## src/rtl/rotsq_pkg.sv

```systemverilog
// rotsq_pkg: segment patterns and position-to-pattern map for the rotating square.
//   PAT_UPPER / PAT_LOWER / PAT_BLANK : active-low {dp,g,f,e,d,c,b,a} patterns
//   pos_to_pat(pos, digit, n)         : pattern shown on digit for square position pos
package rotsq_pkg;

    localparam logic [7:0] PAT_UPPER = 8'b1001_1100;
    localparam logic [7:0] PAT_LOWER = 8'b1010_0011;
    localparam logic [7:0] PAT_BLANK = 8'hFF;

    // Upper row walks left to right (digit n-1 first), lower row walks back right to left.
    function automatic logic [7:0] pos_to_pat(input int unsigned pos, input int unsigned digit,
                                              input int unsigned n);
        return (pos < n) ? ((digit == n - 1 - pos) ? PAT_UPPER : PAT_BLANK)
                         : ((digit == pos - n) ? PAT_LOWER : PAT_BLANK);
    endfunction

endpackage

```

## src/rtl/rotsq_tick.sv

```systemverilog
// rotsq_tick: divide-by counter with enable and a run-time limit; registered tick output.
//   clk, reset_n : clock, asynchronous active-low reset
//   i_en         : counter advances while high, holds while low
//   i_limit      : counter clears on reaching (or exceeding) this value
//   o_tick       : one-cycle pulse, the cycle after the counter clears
module rotsq_tick #(
    parameter int W = 8
) (
    input  logic         clk,
    input  logic         reset_n,
    input  logic         i_en,
    input  logic [W-1:0] i_limit,
    output logic         o_tick
);

    logic [W-1:0] r_cnt;
    logic         r_tick;
    logic         w_hit;

    // >= rather than == so a limit lowered below the current count fires at once.
    assign w_hit  = i_en && (r_cnt >= i_limit);
    assign o_tick = r_tick;

    always_ff @(posedge clk or negedge reset_n) begin
        if (!reset_n) begin
            r_cnt  <= '0;
            r_tick <= 1'b0;
        end else begin
            r_tick <= w_hit;
            r_cnt  <= w_hit ? '0 : (i_en ? r_cnt + 1'b1 : r_cnt);
        end
    end

endmodule

```

## src/rtl/rotating_square_mux_n.sv

```systemverilog
// rotating_square_mux_n: walks a square around an N-digit seven-segment display and scans the anodes.
//   clk, reset_n : clock, asynchronous active-low reset
//   en           : 1 = square advances, 0 = position frozen (scan keeps running)
//   cw           : 1 = clockwise, 0 = counter-clockwise
//   speed        : step rate multiplier 2^speed
//   an           : active-low anode enables, bit 0 = rightmost digit
//   sseg         : active-low segments {dp,g,f,e,d,c,b,a}
//   pos          : current square position 0..2N-1
//   step         : one-cycle pulse per position change
// Optional: define ROTSQ_TRAIL_EN to also light the previous position as a trail.
module rotating_square_mux_n
    import rotsq_pkg::*;
#(
    parameter int N_DIGITS = 4,
    parameter int STEP_DIV = 25_000_000,
    parameter int SCAN_DIV = 100_000
) (
    input  logic                          clk,
    input  logic                          reset_n,
    input  logic                          en,
    input  logic                          cw,
    input  logic [1:0]                    speed,
    output logic [N_DIGITS-1:0]           an,
    output logic [7:0]                    sseg,
    output logic [$clog2(2*N_DIGITS)-1:0] pos,
    output logic                          step
);

    localparam int PW  = $clog2(2 * N_DIGITS);
    localparam int SLW = $clog2(N_DIGITS);
    localparam int STW = $clog2(STEP_DIV + 1);
    localparam int SCW = $clog2(SCAN_DIV + 1);
    localparam logic [PW-1:0]  POS_MAX = PW'(2 * N_DIGITS - 1);
    localparam logic [SLW-1:0] SEL_MAX = SLW'(N_DIGITS - 1);

    if (N_DIGITS < 2 || N_DIGITS > 8 || (STEP_DIV >> 3) < 1 || SCAN_DIV < 1) begin : g_bad_param
        $error("rotating_square_mux_n: illegal parameters");
    end

    logic [31:0]         w_step_div;
    logic [STW-1:0]      w_step_lim;
    logic                w_step;
    logic                w_scan;
    logic [7:0]          w_pat;
    logic [PW-1:0]       r_pos;
    logic [SLW-1:0]      r_sel;
    logic [N_DIGITS-1:0] r_an;
    logic [7:0]          r_sseg;

    assign w_step_div = 32'(STEP_DIV) >> speed;
    assign w_step_lim = STW'(w_step_div - 32'd1);

    rotsq_tick #(.W(STW)) u_step (
        .clk     (clk),
        .reset_n (reset_n),
        .i_en    (en),
        .i_limit (w_step_lim),
        .o_tick  (w_step)
    );

    rotsq_tick #(.W(SCW)) u_scan (
        .clk     (clk),
        .reset_n (reset_n),
        .i_en    (1'b1),
        .i_limit (SCW'(SCAN_DIV - 1)),
        .o_tick  (w_scan)
    );

    // cw is sampled while step is high, so a direction change lands on the next step.
    always_ff @(posedge clk or negedge reset_n) begin
        if (!reset_n) begin
            r_pos <= '0;
            r_sel <= '0;
        end else begin
            if (w_step)
                r_pos <= cw ? ((r_pos == POS_MAX) ? '0 : r_pos + 1'b1)
                            : ((r_pos == '0) ? POS_MAX : r_pos - 1'b1);
            if (w_scan)
                r_sel <= (r_sel == SEL_MAX) ? '0 : r_sel + 1'b1;
        end
    end

`ifdef ROTSQ_TRAIL_EN
    logic [PW-1:0] r_trail;

    always_ff @(posedge clk or negedge reset_n) begin
        if (!reset_n)
            r_trail <= '0;
        else if (w_step)
            r_trail <= r_pos;
    end

    // AND of active-low patterns lights the union of head and trail segments.
    assign w_pat = pos_to_pat(32'(r_pos), 32'(r_sel), N_DIGITS)
                 & pos_to_pat(32'(r_trail), 32'(r_sel), N_DIGITS);
`else
    assign w_pat = pos_to_pat(32'(r_pos), 32'(r_sel), N_DIGITS);
`endif

    // Anode and segments register together so they never disagree for a cycle.
    always_ff @(posedge clk or negedge reset_n) begin
        if (!reset_n) begin
            r_an   <= '1;
            r_sseg <= PAT_BLANK;
        end else begin
            r_an   <= ~(N_DIGITS'(1) << r_sel);
            r_sseg <= w_pat;
        end
    end

    assign an   = r_an;
    assign sseg = r_sseg;
    assign pos  = r_pos;
    assign step = w_step;

endmodule
```

## config.mk

```make
export PLATFORM = asap7
export DESIGN_NAME = rotating_square_mux_n
export DESIGN_NICKNAME = d
export VERILOG_FILES = /design/src/rtl/rotsq_pkg.sv /design/src/rtl/rotsq_tick.sv /design/src/rtl/rotating_square_mux_n.sv
export SDC_FILE = /design/constraint.sdc
export NUM_CORES = 1
export LEC_CHECK = 0
export BUFFER_PORTS_ARGS = -buffer_cell BUFx2_ASAP7_75t_R
export CAP_MARGIN = 30
export CORE_MARGIN = 1
export CORE_UTILIZATION = 46
export CORNER = WC
export CTS_CLUSTER_SIZE = 12
export DETAILED_ROUTE_END_ITERATION = 8
export PLACE_DENSITY_LB_ADDON = 0.12
export SYNTH_ARGS = -nofsm -noshare
export SYNTH_HDL_FRONTEND = slang
export SYNTH_SLANG_ARGS = --single-unit
```

## constraint.sdc

```tcl
# times in ps, capacitances in fF
create_clock -name clk -period 713 [get_ports clk]
set_input_delay 142.6 -clock clk [delete_from_list [all_inputs] [get_ports clk]]
set_output_delay 142.6 -clock clk [all_outputs]
set_load 1 [all_outputs]
```

Yosys cells after proc, flatten, opt, wreduce, memory -nomap -nowiden
Cells that the tools add are included.
{"block": "totals", "memories": 0, "mem_bits_ro": 0, "input_bits": 6, "word_cells": 39, "register_bits": 61, "output_inout_bits": 16, "ram_bits": 0, "latchBits": 0}
{"block": "op_classes", "addsub": 8, "n_eq_ne": 4, "reduce_logical": 3, "shifts": 2, "n_lt_le_gt_ge": 3, "n_div": 0, "multipliers": 0, "n_bitwise": 1, "mux": 10}
{"op": "$eq 2x32->1", "n": 2}
{"op": "$mux 25", "n": 2}
{"op": "$add 25x1->25 const B", "n": 1}
{"op": "$ge 25x25->1", "n": 1}
{"op": "$shr 25x2->25 const A", "n": 1}
{"op": "$sub 25x1->25 const B", "n": 1}
{"op": "$mux 7", "n": 3}
{"op": "$add 17x1->17 const B", "n": 1}
{"op": "$ge 17x17->1 const B", "n": 1}
{"op": "$mux 17", "n": 1}
{"op": "$mux 3", "n": 3}
{"op": "$not 4->4", "n": 1}
{"op": "$shl 1x2->4 const A", "n": 1}
{"op": "$sub 2x3->4 const A", "n": 1}
{"op": "$sub 3x3->4 const B", "n": 1}
{"op": "$add 3x1->3 const B", "n": 1}
{"op": "$eq 3x3->1 const B", "n": 1}
{"op": "$logic_not 3->1", "n": 1}
{"op": "$lt 3x3->1 const B", "n": 1}
{"op": "$sub 3x1->3 const B", "n": 1}
{"op": "$add 2x1->2 const B", "n": 1}
{"op": "$eq 2x2->1 const B", "n": 1}
{"op": "$mux 2", "n": 1}
{"op": "$reduce_bool 2->1", "n": 1}
{"op": "$logic_and 1x1->1", "n": 1}

Longest topological paths before layout
Gate-level depths: netlist of the first run.
{"block": "depth", "word_depth": 5, "depth_mapped": 9}

Cells and area by module
From an unflattened synthesis of the first run, not the netlist that was laid out.
{"block": "unflattened", "hier_cells": 370, "hier_area_um2": 53.931}
{"module": "rotsq_tick at u_step", "n_inst": 1, "seq_area_each_um2": 9.856, "cells_each": 181, "area_per_inst_um2": 26.346}
{"module": "rotsq_tick at u_scan", "n_inst": 1, "seq_area_each_um2": 6.823, "cells_each": 128, "area_per_inst_um2": 18.779}
{"module": "rotating_square_mux_n", "n_inst": 1, "seq_area_each_um2": 4.549, "cells_each": 61, "area_per_inst_um2": 8.806}

Worst setup path before layout of the first run
No wires, ideal clock.
{"block": "synth_path", "kind": "reg-to-reg", "from": "register u_step.r_cnt[0]", "to": "register u_step.r_cnt[24]", "arrival_ps": 604.6, "setup_time_ps": 33.3, "slack_ps": 75.0, "path_buffers": 1, "path_stages_with_launch": 9, "cell_sequence": "DFFASRHQNx1 > OR5x1 > OR5x1 > OR5x1 > BUFx3 > OR3x1 > OR5x1 > XNOR2x1 > AND2x4"}
{"block": "synth_between", "elab_chain_len": 3}
{"item": "from (decl)", "line": "rotsq_tick.sv:16", "source": "logic [W-1:0] r_cnt;"}
{"item": "from (signal assigned)", "line": "rotsq_tick.sv:30", "source": "r_cnt <= w_hit ? '0 : (i_en ? r_cnt + 1'b1 : r_cnt);"}
{"item": "$add 25x1->25 / $ge 25x25->1 (equally long branches)", "line": "rotsq_tick.sv:30, rotsq_tick.sv:21"}
{"item": "$mux 25 / $logic_and 1x1->1 (equally long branches)", "line": "rotsq_tick.sv:30, rotsq_tick.sv:21"}
{"item": "$mux 25 / $reduce_bool 2->1 (equally long branches)"}
Several ways; a longest one is shown, not always the timed one. The select of a mux whose other input is x is not followed.
A chain may end at the register's enable or synchronous reset.

Final worst setup path of the first run
Ends and elaborated chain as after synthesis.

==> key figures, run 1 <==
Power and ir drop
  • Overall Power: 176 uW
  • Clock power share: 18.9%
  • Switching part of the total: 36.3%
  • Comb power frac: 34.0%
  • Sequential Power Share: 47.1%
  • Internal power: 112 uW
  • Worst VDD drop: 0.00160 V
  • Leakage: 501 nW
  • PD cells: 3400 nW/um^2
  • Net switching power: 64.0 uW

Worst setup path
  • R2r endpoint: u_step.r_cnt[24]
  • R2R setup slack: between 50 and 60 ps
  • Crit Path Category: reg -> reg
  • WP data required: 780 ps
  • Worst EP arrival: around 720 ps
  • Startpoint types: flop
  • Worst Path Max Fanout: 7
  • FF-to-FF Start: u_step.r_cnt[0]
  • Worst Setup End Kind: flop
  • Cells on worst reg2reg path: 7

Floorplanning
  • Initial Util: 47.6%
  • Die width: 12.0 um
  • Core area: 96.6 um^2
  • IO Count: 22
  • Std cell rows: 36
  • Die area: 144 um^2
  • Chip Height: 12.0 um

STA
  • Final setup viols: 0
  • Worst rel slew slack: 41.3%
  • Final hold viol count: 0
  • Final period utilization: 92.2%
  • RSZ-0062 raised after global routing: no
  • Final Critical Period: between 600 and 700 ps
  • Post-Route Setup TNS: 0 ps
  • F_max: roughly 1500 MHz
  • Least-Margin Pin Slew: 188 ps
  • Worst Clk Skew: 12.1 ps
  • Max-slew violations: 0

Route
  • Wire per inst: 1.51 um
  • Routed Antenna Nets: 0
  • Number of remaining DRC errors: 0
  • Routed M3 length: 338 um
  • Via density: 6.36
  • M4 routed WL: roughly 43 um
  • Highest routed layer: M5
  • Routed M2 length: 295 um
  • Initial DRC Count: 62
  • Via count: 2902
  • Pre-Repair DR Iteration Count: 4
  • Routed wire length: 690 um

Run status
  • Status: completed

Global routing
  • Total track usage: 6.01%
  • GRT overflow: 0
  • Largest net degree at the start of global routing: 37
  • Vias in the first global route: 2637
  • Wire length of the first global-routing pass: 1.19 mm

Clock network
  • Root Driver: BUFx2
  • Max Root-Sink Buffers: 2
  • Clock Sinks: 56
  • Skew-Pair Late Insertion Delay: slightly above 90 ps
  • CTS tree: done
  • Clock transition at path regs: 84 ps
  • Cts hold-fix bufs: 0
  • Gates resized, CTS repair: 0
  • Post-CTS setup buffer count: 0
  • H-tree levels: 2
  • Num CTS Buffers: 5

Placed design
  • RePlAce Congestion: 0.562
  • Dpl hpwl: 512 um
  • IO Port Bufs: 20

Worst hold path
  • Worst hold path class: in -> async

Synthesis
  • Post-Synthesis Cells: roughly 310
  • Register area share after synthesis: 46.2%
  • Average size of a mapped cell: 0.148 um^2
  • Synth Flop Type: DFFASRHQNx1
  • Mapped Area: 46.0 um^2
  • Post-synthesis register bit count: 56
  • YS warnings: 1
  • Async set or reset register ratio after synthesis: 100%
  • Netlist cell types: 32

Finish
  • Fill cells: between 500 and 600
  • # diodes: 0
  • Nets@finish: around 390
  • Share of layout cells above drive strength 1: 29.2%
  • Layout area overhead: 12.8%

Flow run
  • Max-cap viol count: 0
-- power groups by stage --
stage	sequential [mW]	clock, mW	combinational [mW]
after floorplan	0.0826	0	0.0517
after CTS	0.0831	0.0345	0.0605
after detailed placement	0.0849	0	0.0604
after global placement	0.0847	0	0.0596
after global routing	0.0843	0.0361	0.0640
final	0.0831	0.0333	0.0601
-- how the worst max path moves through the flow --
stage | from | endpoint | slack, ps | depth (start not counted)
6_report | u_step.r_cnt[0] | u_step.r_cnt[24] | 56 | 7
4_1_cts | u_step.r_cnt[0] | u_step.r_cnt[24] | 57 | 7
5_1_grt | u_step.r_cnt[3] | u_step.r_cnt[24] | 40 | 7
3_3_place_gp | speed[1] | u_step.r_cnt[2] | 70 | 8
3_5_place_dp | speed[1] | u_step.r_cnt[2] | 64 | 8
2_1_floorplan | u_step.r_cnt[0] | u_step.r_cnt[24] | 75 | 8
-- routing by layer --
layer  vias to the layer above  GRT usage, %
M7                           -             0
M6                           0             0
M5                           0          1.32
M4                          15          1.49
M3                         112          12.1
M2                        1644          14.4
M1                        1131             -
-- per-stage QoR --
step                hold WS [ps]  instance area, um^2  setup slack (ps)  cells  utilization (%)
floorplan                   83.7                 48.4              75.0    367                -
global placement            86.0                 51.2              70.2    448             53.0
detailed placement          88.0                 51.2              64.1    448             53.0
CTS                         60.0                 51.8              57.3    456             53.7
global route                56.6                 51.8              39.5    456             53.7
finish                      58.9                 51.8              55.6    456             53.7
-- state kept, by name, indices dropped and copies added (netlist names) --
signal,count
sseg,3
pos,3
u_scan.o_tick,1
r_sel,2
an,4
u_scan.r_cnt,17
u_step.r_cnt,25
u_step.o_tick,1
-- critical path, cell delays in order (launching register included) --
cell,delay (ps)
DFFASRHQNx1,134
OR5x1,87
OR5x1,99
OR5x1,112
OR3x1,62
OR5x1,82
XNOR2x1,24
AND2x4,31
-- Yosys cell counts, types with 5 or more instances --
cell type     n  area [um^2]
OAI21x1      12         1.40
AND2x2       23         2.01
OR2x2        10        0.875
AO21x1       13         1.14
OR5x1        11         1.28
INVx1        31         1.36
BUFx2        19         1.39
NAND2x1      16         1.40
AND3x1       21         1.84
OR3x1        36         3.15
XOR2x2       17         2.73
XNOR2x2      11         1.76
NOR2x1        5        0.437
DFFASRHQNx1  56         21.2
-- layout make-up --
| class | instances | area (um^2) | share of cell area (%) |
|---|---|---|---|
| multi-input combinational | 203 | 21.9 | 42.2 |
| sequential | 56 | 21.2 | 40.9 |
| tie | 57 | 2.49 | 4.81 |
| timing repair buffer | 29 | 2.13 | 4.11 |
| tap | 72 | 2.10 | 4.05 |
| inverter | 31 | 1.36 | 2.62 |
| clock buffer | 5 | 0.365 | 0.703 |
| clock inverter | 3 | 0.321 | 0.619 |
-- placed cells by master (no fill, tap or decap), drive strengths merged, types with 2 or more instances in the layout --
cell	synthesis	final
AND3	21	21
AO221	3	3
OA22	2	2
NAND2	16	16
OR5	11	11
DFFASRHQN	56	56
AO21	13	13
OR2	10	10
OAI21	12	12
OR3	36	36
TIEHI	1	57
AND2	24	24
MAJ	2	2
XNOR2	12	12
OA21	4	4
OR4	4	4
XOR2	17	17
BUF	20	34
INV	31	34
OA211	3	3
NOR2	5	5
-- logic make-up (layout without fill, tap and decap cells) --
kind of cell,count (synthesis),after routing,synth area share [%]
AO/OA/AOI/OAI,41,41,10.5
XOR/XNOR,29,29,10.2
adder cells (fa/ha/maj),2,2,0.571
buffers and inverters,51,68,6.15
flip-flops,56,56,46.2
other,1,57,0.0952
AND/OR/NAND/NOR,131,131,26.3
Note: power is estimated with default switching activity, not from simulation.
==> run 2: changes to the inputs <==
REMOVE_ABC_BUFFERS = 1   (was not set)
==> run 2 against run 1 <==
Die area unchanged; clock-buffer cell count unchanged; largest power group unchanged; cell count did not move; via count decreased by 0.38%; hold slack lost 8.6 ps; non-clock buffer count is the same; maximum frequency down 0.26%; combinational power barely moved; design area did not move; register-to-register slack lost 2 ps; critical endpoint unchanged.
==> key figures, run 2 (synthesized netlist as in run 1, its figures left out) <==
Run status
  • Status: completed

Floorplanning
  • IO Count: 22
  • Std cell rows: 36
  • Die width: ~12 um
  • Core area: 96.6 um^2
  • Chip Height: 12.0 um
  • Die area: 144 um^2
  • Initial Util: 47.6%

Global routing
  • Wire length of the first global-routing pass: between 1 and 1.5 mm
  • Total track usage: 6.05%
  • Largest net degree at the start of global routing: 35
  • Vias in the first global route: 2706
  • GRT overflow: 0

Finish
  • Non-Filler Instances: 456
  • Layout area overhead: 12.8%
  • Fill cells: about 510
  • Max reg flops: 25
  • Share of layout cells above drive strength 1: 29.2%
  • Largest Register: u_step.r_cnt
  • Nets@finish: between 300 and 400
  • Most frequent cells in the layout: TIEHIx1, DFFASRHQNx1, OR3x1, BUFx2, INVx1
  • Most common cell after layout, fill and taps aside: TIEHIx1
  • # diodes: 0

Clock network
  • Gates resized, CTS repair: 0
  • Clock transition at path regs: 85 ps
  • Clock Sinks: 56
  • Cts hold-fix bufs: 0
  • Root Driver: BUFx2
  • Max Root-Sink Buffers: 2
  • H-tree levels: 2
  • CTS tree: done
  • Skew-Pair Late Insertion Delay: 92 ps
  • Post-CTS setup buffer count: 0
  • Num CTS Buffers: 5

Power and ir drop
  • Comb power frac: 33.9%
  • Sequential Power Share: roughly 47%
  • PD cells: approximately 3400 nW/um^2
  • Clock power share: 19.0%
  • Internal power: 112 uW
  • Leakage: about 500 nW
  • Worst VDD drop: 0.00135 V
  • Switching part of the total: 36.4%
  • Net switching power: 64.2 uW

Worst hold path
  • Worst hold path class: in -> async

Placed design
  • Dpl hpwl: between 500 and 600 um
  • RePlAce Congestion: 0.572
  • Placed Instances: 448
  • IO Port Bufs: 20

Route
  • Pre-Repair DR Iteration Count: 3
  • Number of remaining DRC errors: 0
  • Routed wire length: 702 um
  • Routed M3 length: 356 um
  • Via density: ~6.3
  • Initial DRC Count: 68
  • M4 routed WL: 39 um
  • Via count: approximately 2.9k
  • Routed M2 length: 287 um
  • Wire per inst: 1.54 um
  • Routed Antenna Nets: 0

STA
  • Least-Margin Pin Slew: 186 ps
  • Worst rel slew slack: between 40% and 50%
  • Final hold viol count: 0
  • Post-Route Setup TNS: 0 ps
  • Final setup viols: 0
  • Worst Clk Skew: 11.8 ps
  • Final Critical Period: 659 ps
  • Final period utilization: 92.4%
  • RSZ-0062 raised after global routing: no
  • Max-slew violations: 0
  • F_max: between 1500 and 2000 MHz

Worst setup path
  • Worst Path Max Fanout: 7
  • Startpoint types: flop
  • R2r endpoint: u_step.r_cnt[24]
  • R2R setup slack: 54 ps
  • Worst Setup End Kind: flop
  • Cells on worst reg2reg path: 7
  • Worst EP arrival: 727 ps
  • WP data required: 781 ps
  • Crit Path Category: reg -> reg
  • FF-to-FF Start: u_step.r_cnt[0]

Flow run
  • Max-cap viol count: 0
run 2: cell counts in the layout (fill, tap and decap cells not counted):
No cell type changed its count.
run 2: layout make-up:
class / count / area, um^2 / share of cell area [%]
clock buffers: 5 / 0.365 / 0.703
repair buffers: 29 / 2.13 / 4.11
well taps: 72 / 2.10 / 4.05
inverters: 31 / 1.36 / 2.62
clock inverters: 3 / 0.321 / 0.619
flip-flops and latches: 56 / 21.2 / 40.9
tie cells: 57 / 2.49 / 4.81
multi-input cells: 203 / 21.9 / 42.2
run 2: routing by layer:
metal	track usage [%]	part of all wire [%]
M2	14.2	41
M7	0	0
M5	1.60	2.6
M4	1.41	5.6
M3	12.3	51
M6	0	0
run 2: power groups by stage:
stage	sequential (mW)	combinational, mW	clock [mW]
6_report	0.0832	0.0599	0.0337
5_1_grt	0.0844	0.0636	0.0363
4_1_cts	0.0833	0.0602	0.0349
3_5_place_dp	0.0851	0.0600	0
3_3_place_gp	0.0847	0.0595	0
2_1_floorplan	0.0840	0.0458	0
run 2: worst max path at each step:
| stage | start | end | slack [ps] | depth (start not counted) |
|---|---|---|---|---|
| 2_1_floorplan | u_step.r_cnt[0] | u_step.r_cnt[24] | 78 | 7 |
| 3_3_place_gp | speed[1] | u_step.r_cnt[2] | 70 | 8 |
| 3_5_place_dp | speed[1] | u_step.r_cnt[2] | 64 | 8 |
| 4_1_cts | u_step.r_cnt[0] | u_step.r_cnt[24] | 58 | 7 |
| 5_1_grt | u_step.r_cnt[0] | u_step.r_cnt[24] | 46 | 7 |
| 6_report | u_step.r_cnt[0] | u_step.r_cnt[24] | 54 | 7 |
run 2: critical path: stages (launching register included):
cell and delay (ps):
DFFASRHQNx1 135, OR5x1 88, OR5x1 98, OR5x1 113
OR3x1 62, OR5x1 82, XNOR2x1 24, AND2x4 31
run 2: metrics by stage:
step | setup slack [ps] | power [mW] | instance area (um^2) | util (%) | hold WS [ps]
after global routing | 45.8 | 0.184 | 51.8 | 53.7 | 49.6
after detailed placement | 63.8 | 0.145 | 51.2 | 53.0 | 89.0
after CTS | 57.8 | 0.178 | 51.8 | 53.7 | 53.6
final | 53.9 | 0.177 | 51.8 | 53.7 | 50.3
after floorplan | 78.1 | 0.130 | 46.9 | - | 83.7
after global placement | 69.9 | 0.144 | 51.2 | 53.0 | 88.6
==> run 3: changes to the inputs <==
ABC_AREA = 1   (was not set)
==> run 3 against run 2 <==
Non-clock buffer count down 7; sequential power down 12%; clock power up 8.0%; via count up 11%; global-route usage up 0.45 points; clock skew down 4.3 ps; clock-buffer cell count unchanged; critical endpoint is now u_step.r_cnt[18]; largest cell class unchanged.
==> key figures, run 3 <==
Floorplanning
  • Core area: 113 um^2
  • Die width: 12.8 um
  • IO Count: 22
  • Chip Height: 12.8 um
  • Die area: approximately 160 um^2
  • Std cell rows: 39
  • Initial Util: between 40% and 50%

Finish
  • Layout area overhead: 10.4%
  • Fill cells: just over 600
  • Max reg flops: 25
  • Nets@finish: 465
  • Share of layout cells above drive strength 1: between 20% and 30%
  • Most frequent cells in the layout: INVx1, TIEHIx1, DFFASRHQNx1, NOR2x1, NAND2x1
  • Final core occ: 52.2%
  • Largest Register: u_step.r_cnt
  • Most common cell after layout, fill and taps aside: INVx1
  • # diodes: 0

Flow run
  • Max-cap viol count: 0

STA
  • RSZ-0062 raised after global routing: no
  • Final Critical Period: approximately 540 ps
  • Worst rel slew slack: 42.8%
  • Least-Margin Pin Slew: 183 ps
  • Final period utilization: approximately three quarters
  • Worst Clk Skew: 7.56 ps
  • Final setup viols: 0
  • F_max: 1860 MHz
  • Post-Route Setup TNS: 0 ps
  • Final hold viol count: 0
  • Fin Hold WS: around 70 ps
  • Max-slew violations: 0

Route
  • Initial DRC Count: 87
  • Wire per inst: roughly 1.5 um
  • Routed Antenna Nets: 0
  • Via density: 5.97
  • Pre-Repair DR Iteration Count: 2
  • Number of remaining DRC errors: 0
  • Routed wire length: 823 um
  • Via count: roughly 3.2k

Clock network
  • Clock transition at path regs: approximately 48 ps
  • Root Driver: BUFx4
  • Max Root-Sink Buffers: 2
  • Clock Sinks: 56
  • CTS tree: done
  • Cts hold-fix bufs: 0
  • Gates resized, CTS repair: 0
  • Skew-Pair Late Insertion Delay: 87 ps
  • Post-CTS setup buffer count: 0
  • Num CTS Buffers: 5
  • H-tree levels: 2

Synthesis
  • Post-Synthesis Cells: just under 400
  • Mapped Area: roughly 53 um^2
  • Netlist cell types: 32
  • Async set or reset register ratio after synthesis: 100%
  • YS warnings: 1
  • Register area share after synthesis: between 30% and 40%
  • Post-synth top area cell: DFFASRHQNx1
  • Most area-consuming cells after synthesis: DFFASRHQNx1, NOR2x1, NAND2x1, INVx1, XOR2x2
  • Synth top area share: 39.9%
  • Average size of a mapped cell: 0.137 um^2
  • Post-synthesis register bit count: 56
  • Synth Flop Type: DFFASRHQNx1
  • Synth top cells by count: INVx1, DFFASRHQNx1, NOR2x1
  • Count leader, synth: INVx1

Power and ir drop
  • Switching part of the total: 37.5%
  • Internal power: 104 uW
  • Clock power share: 21.7%
  • Net switching power: ~63 uW
  • Comb power frac: 34.5%
  • Overall Power: around 170 uW
  • Worst VDD drop: between 0.001 and 0.0015 V
  • Leakage: 575 nW
  • Sequential Power Share: between 40% and 50%
  • PD cells: 2850 nW/um^2

Worst setup path
  • Worst path max stage delay: 128 ps
  • CP most frequent cell: NOR2x1
  • Worst Path Max Fanout: 25
  • Cell Chain, Critical Path: INVx1, AOI21x1, NOR2x1, NAND2x1, NOR2x1, NAND2x1, NOR2x1, AOI21x1, AOI21x1, BUFx5, NOR2x1
  • Crit path buf inv count: 2
  • Largest delay share family, worst path: simple AND/OR/NAND/NOR gates
  • Worst EP arrival: 592 ps
  • CP max stage cell: DFFASRHQNx1
  • Crit Path Category: reg -> reg
  • WP data required: 767 ps
  • Worst Setup End Kind: flop
  • Startpoint types: flop

Worst hold path
  • Worst hold path class: in -> async

Global routing
  • Wire length of the first global-routing pass: 1.41 mm
  • GRT overflow: 0
  • Vias in the first global route: 3072
  • Largest net degree at the start of global routing: 36
  • Total track usage: ~6.5%

Run status
  • Status: completed

Placed design
  • Dpl hpwl: 631 um
  • IO Port Bufs: 20
  • RePlAce Congestion: approximately 0.53
## run 3: layer usage
layer	wire (um)	vias up	global-route usage [%]
M7	0	-	0
M6	0	0	0
M5	21	0	1.66
M4	27	25	1.17
M3	428	89	13.7
M2	346	1804	15.1
M1	-	1294	-
## run 3: final timing paths
check                                 start               end  slack (ps)  cells past startpoint
setup / recovery           u_step.r_cnt[12]  u_step.r_cnt[18]         175                     11
hold / removal                      reset_n  u_step.r_cnt[23]          70                      1
setup reg to reg           u_step.r_cnt[12]  u_step.r_cnt[18]         175                     11
hold reg to reg            u_scan.r_cnt[16]  u_scan.r_cnt[16]          85                      1
max in group asynchronous           reset_n  u_scan.r_cnt[10]         465                      2
min in group clk           u_scan.r_cnt[16]  u_scan.r_cnt[16]          85                      1
## run 3: layout make-up
type | count | area, um^2 | area share, %
Tap cell | 78 | 2.27 | 3.87
Inverter | 67 | 2.99 | 5.09
Timing Repair Buffer | 22 | 1.66 | 2.83
Sequential cell | 56 | 21.2 | 36.1
Clock buffer | 5 | 0.510 | 0.869
Tie cell | 57 | 2.49 | 4.24
Clock inverter | 3 | 0.277 | 0.472
Multi-Input combinational cell | 250 | 27.3 | 46.5
## run 3: metrics by stage
step                cell area [um^2]  std cells  setup WS, ps
finish                          58.7        538           175
global route                    58.7        538           157
CTS                             58.7        538           178
detailed placement              58.0        530          87.7
global placement                58.0        530          94.4
floorplan                       54.0        430          37.5
## run 3: cell families (layout without fill, tap and decap cells)
family | count (synthesis) | after routing | synth area share [%]
AO/OA/AOI/OAI | 60 | 60 | 12.4
XOR/XNOR | 21 | 21 | 6.36
buffers and inverters | 80 | 97 | 8.66
flip-flops | 56 | 56 | 39.9
other | 1 | 57 | 0.0822
AND/OR/NAND/NOR | 169 | 169 | 32.5
## run 3: power groups by stage
stage / combinational [mW] / sequential (mW) / clock (mW)
6_report: 0.0577 / 0.0733 / 0.0364
5_1_grt: 0.0611 / 0.0743 / 0.0391
4_1_cts: 0.0583 / 0.0734 / 0.0373
3_5_place_dp: 0.0582 / 0.0751 / 0
3_3_place_gp: 0.0577 / 0.0751 / 0
2_1_floorplan: 0.0460 / 0.0738 / 0
## run 3: worst reg2reg max path, stage by stage (launching register included)
cell,delay (ps)
DFFASRHQNx1,128
INVx1,60
AOI21x1,37
NOR2x1,27
NAND2x1,26
NOR2x1,23
NAND2x1,20
NOR2x1,22
AOI21x1,27
AOI21x1,18
BUFx5,77
NOR2x1,43
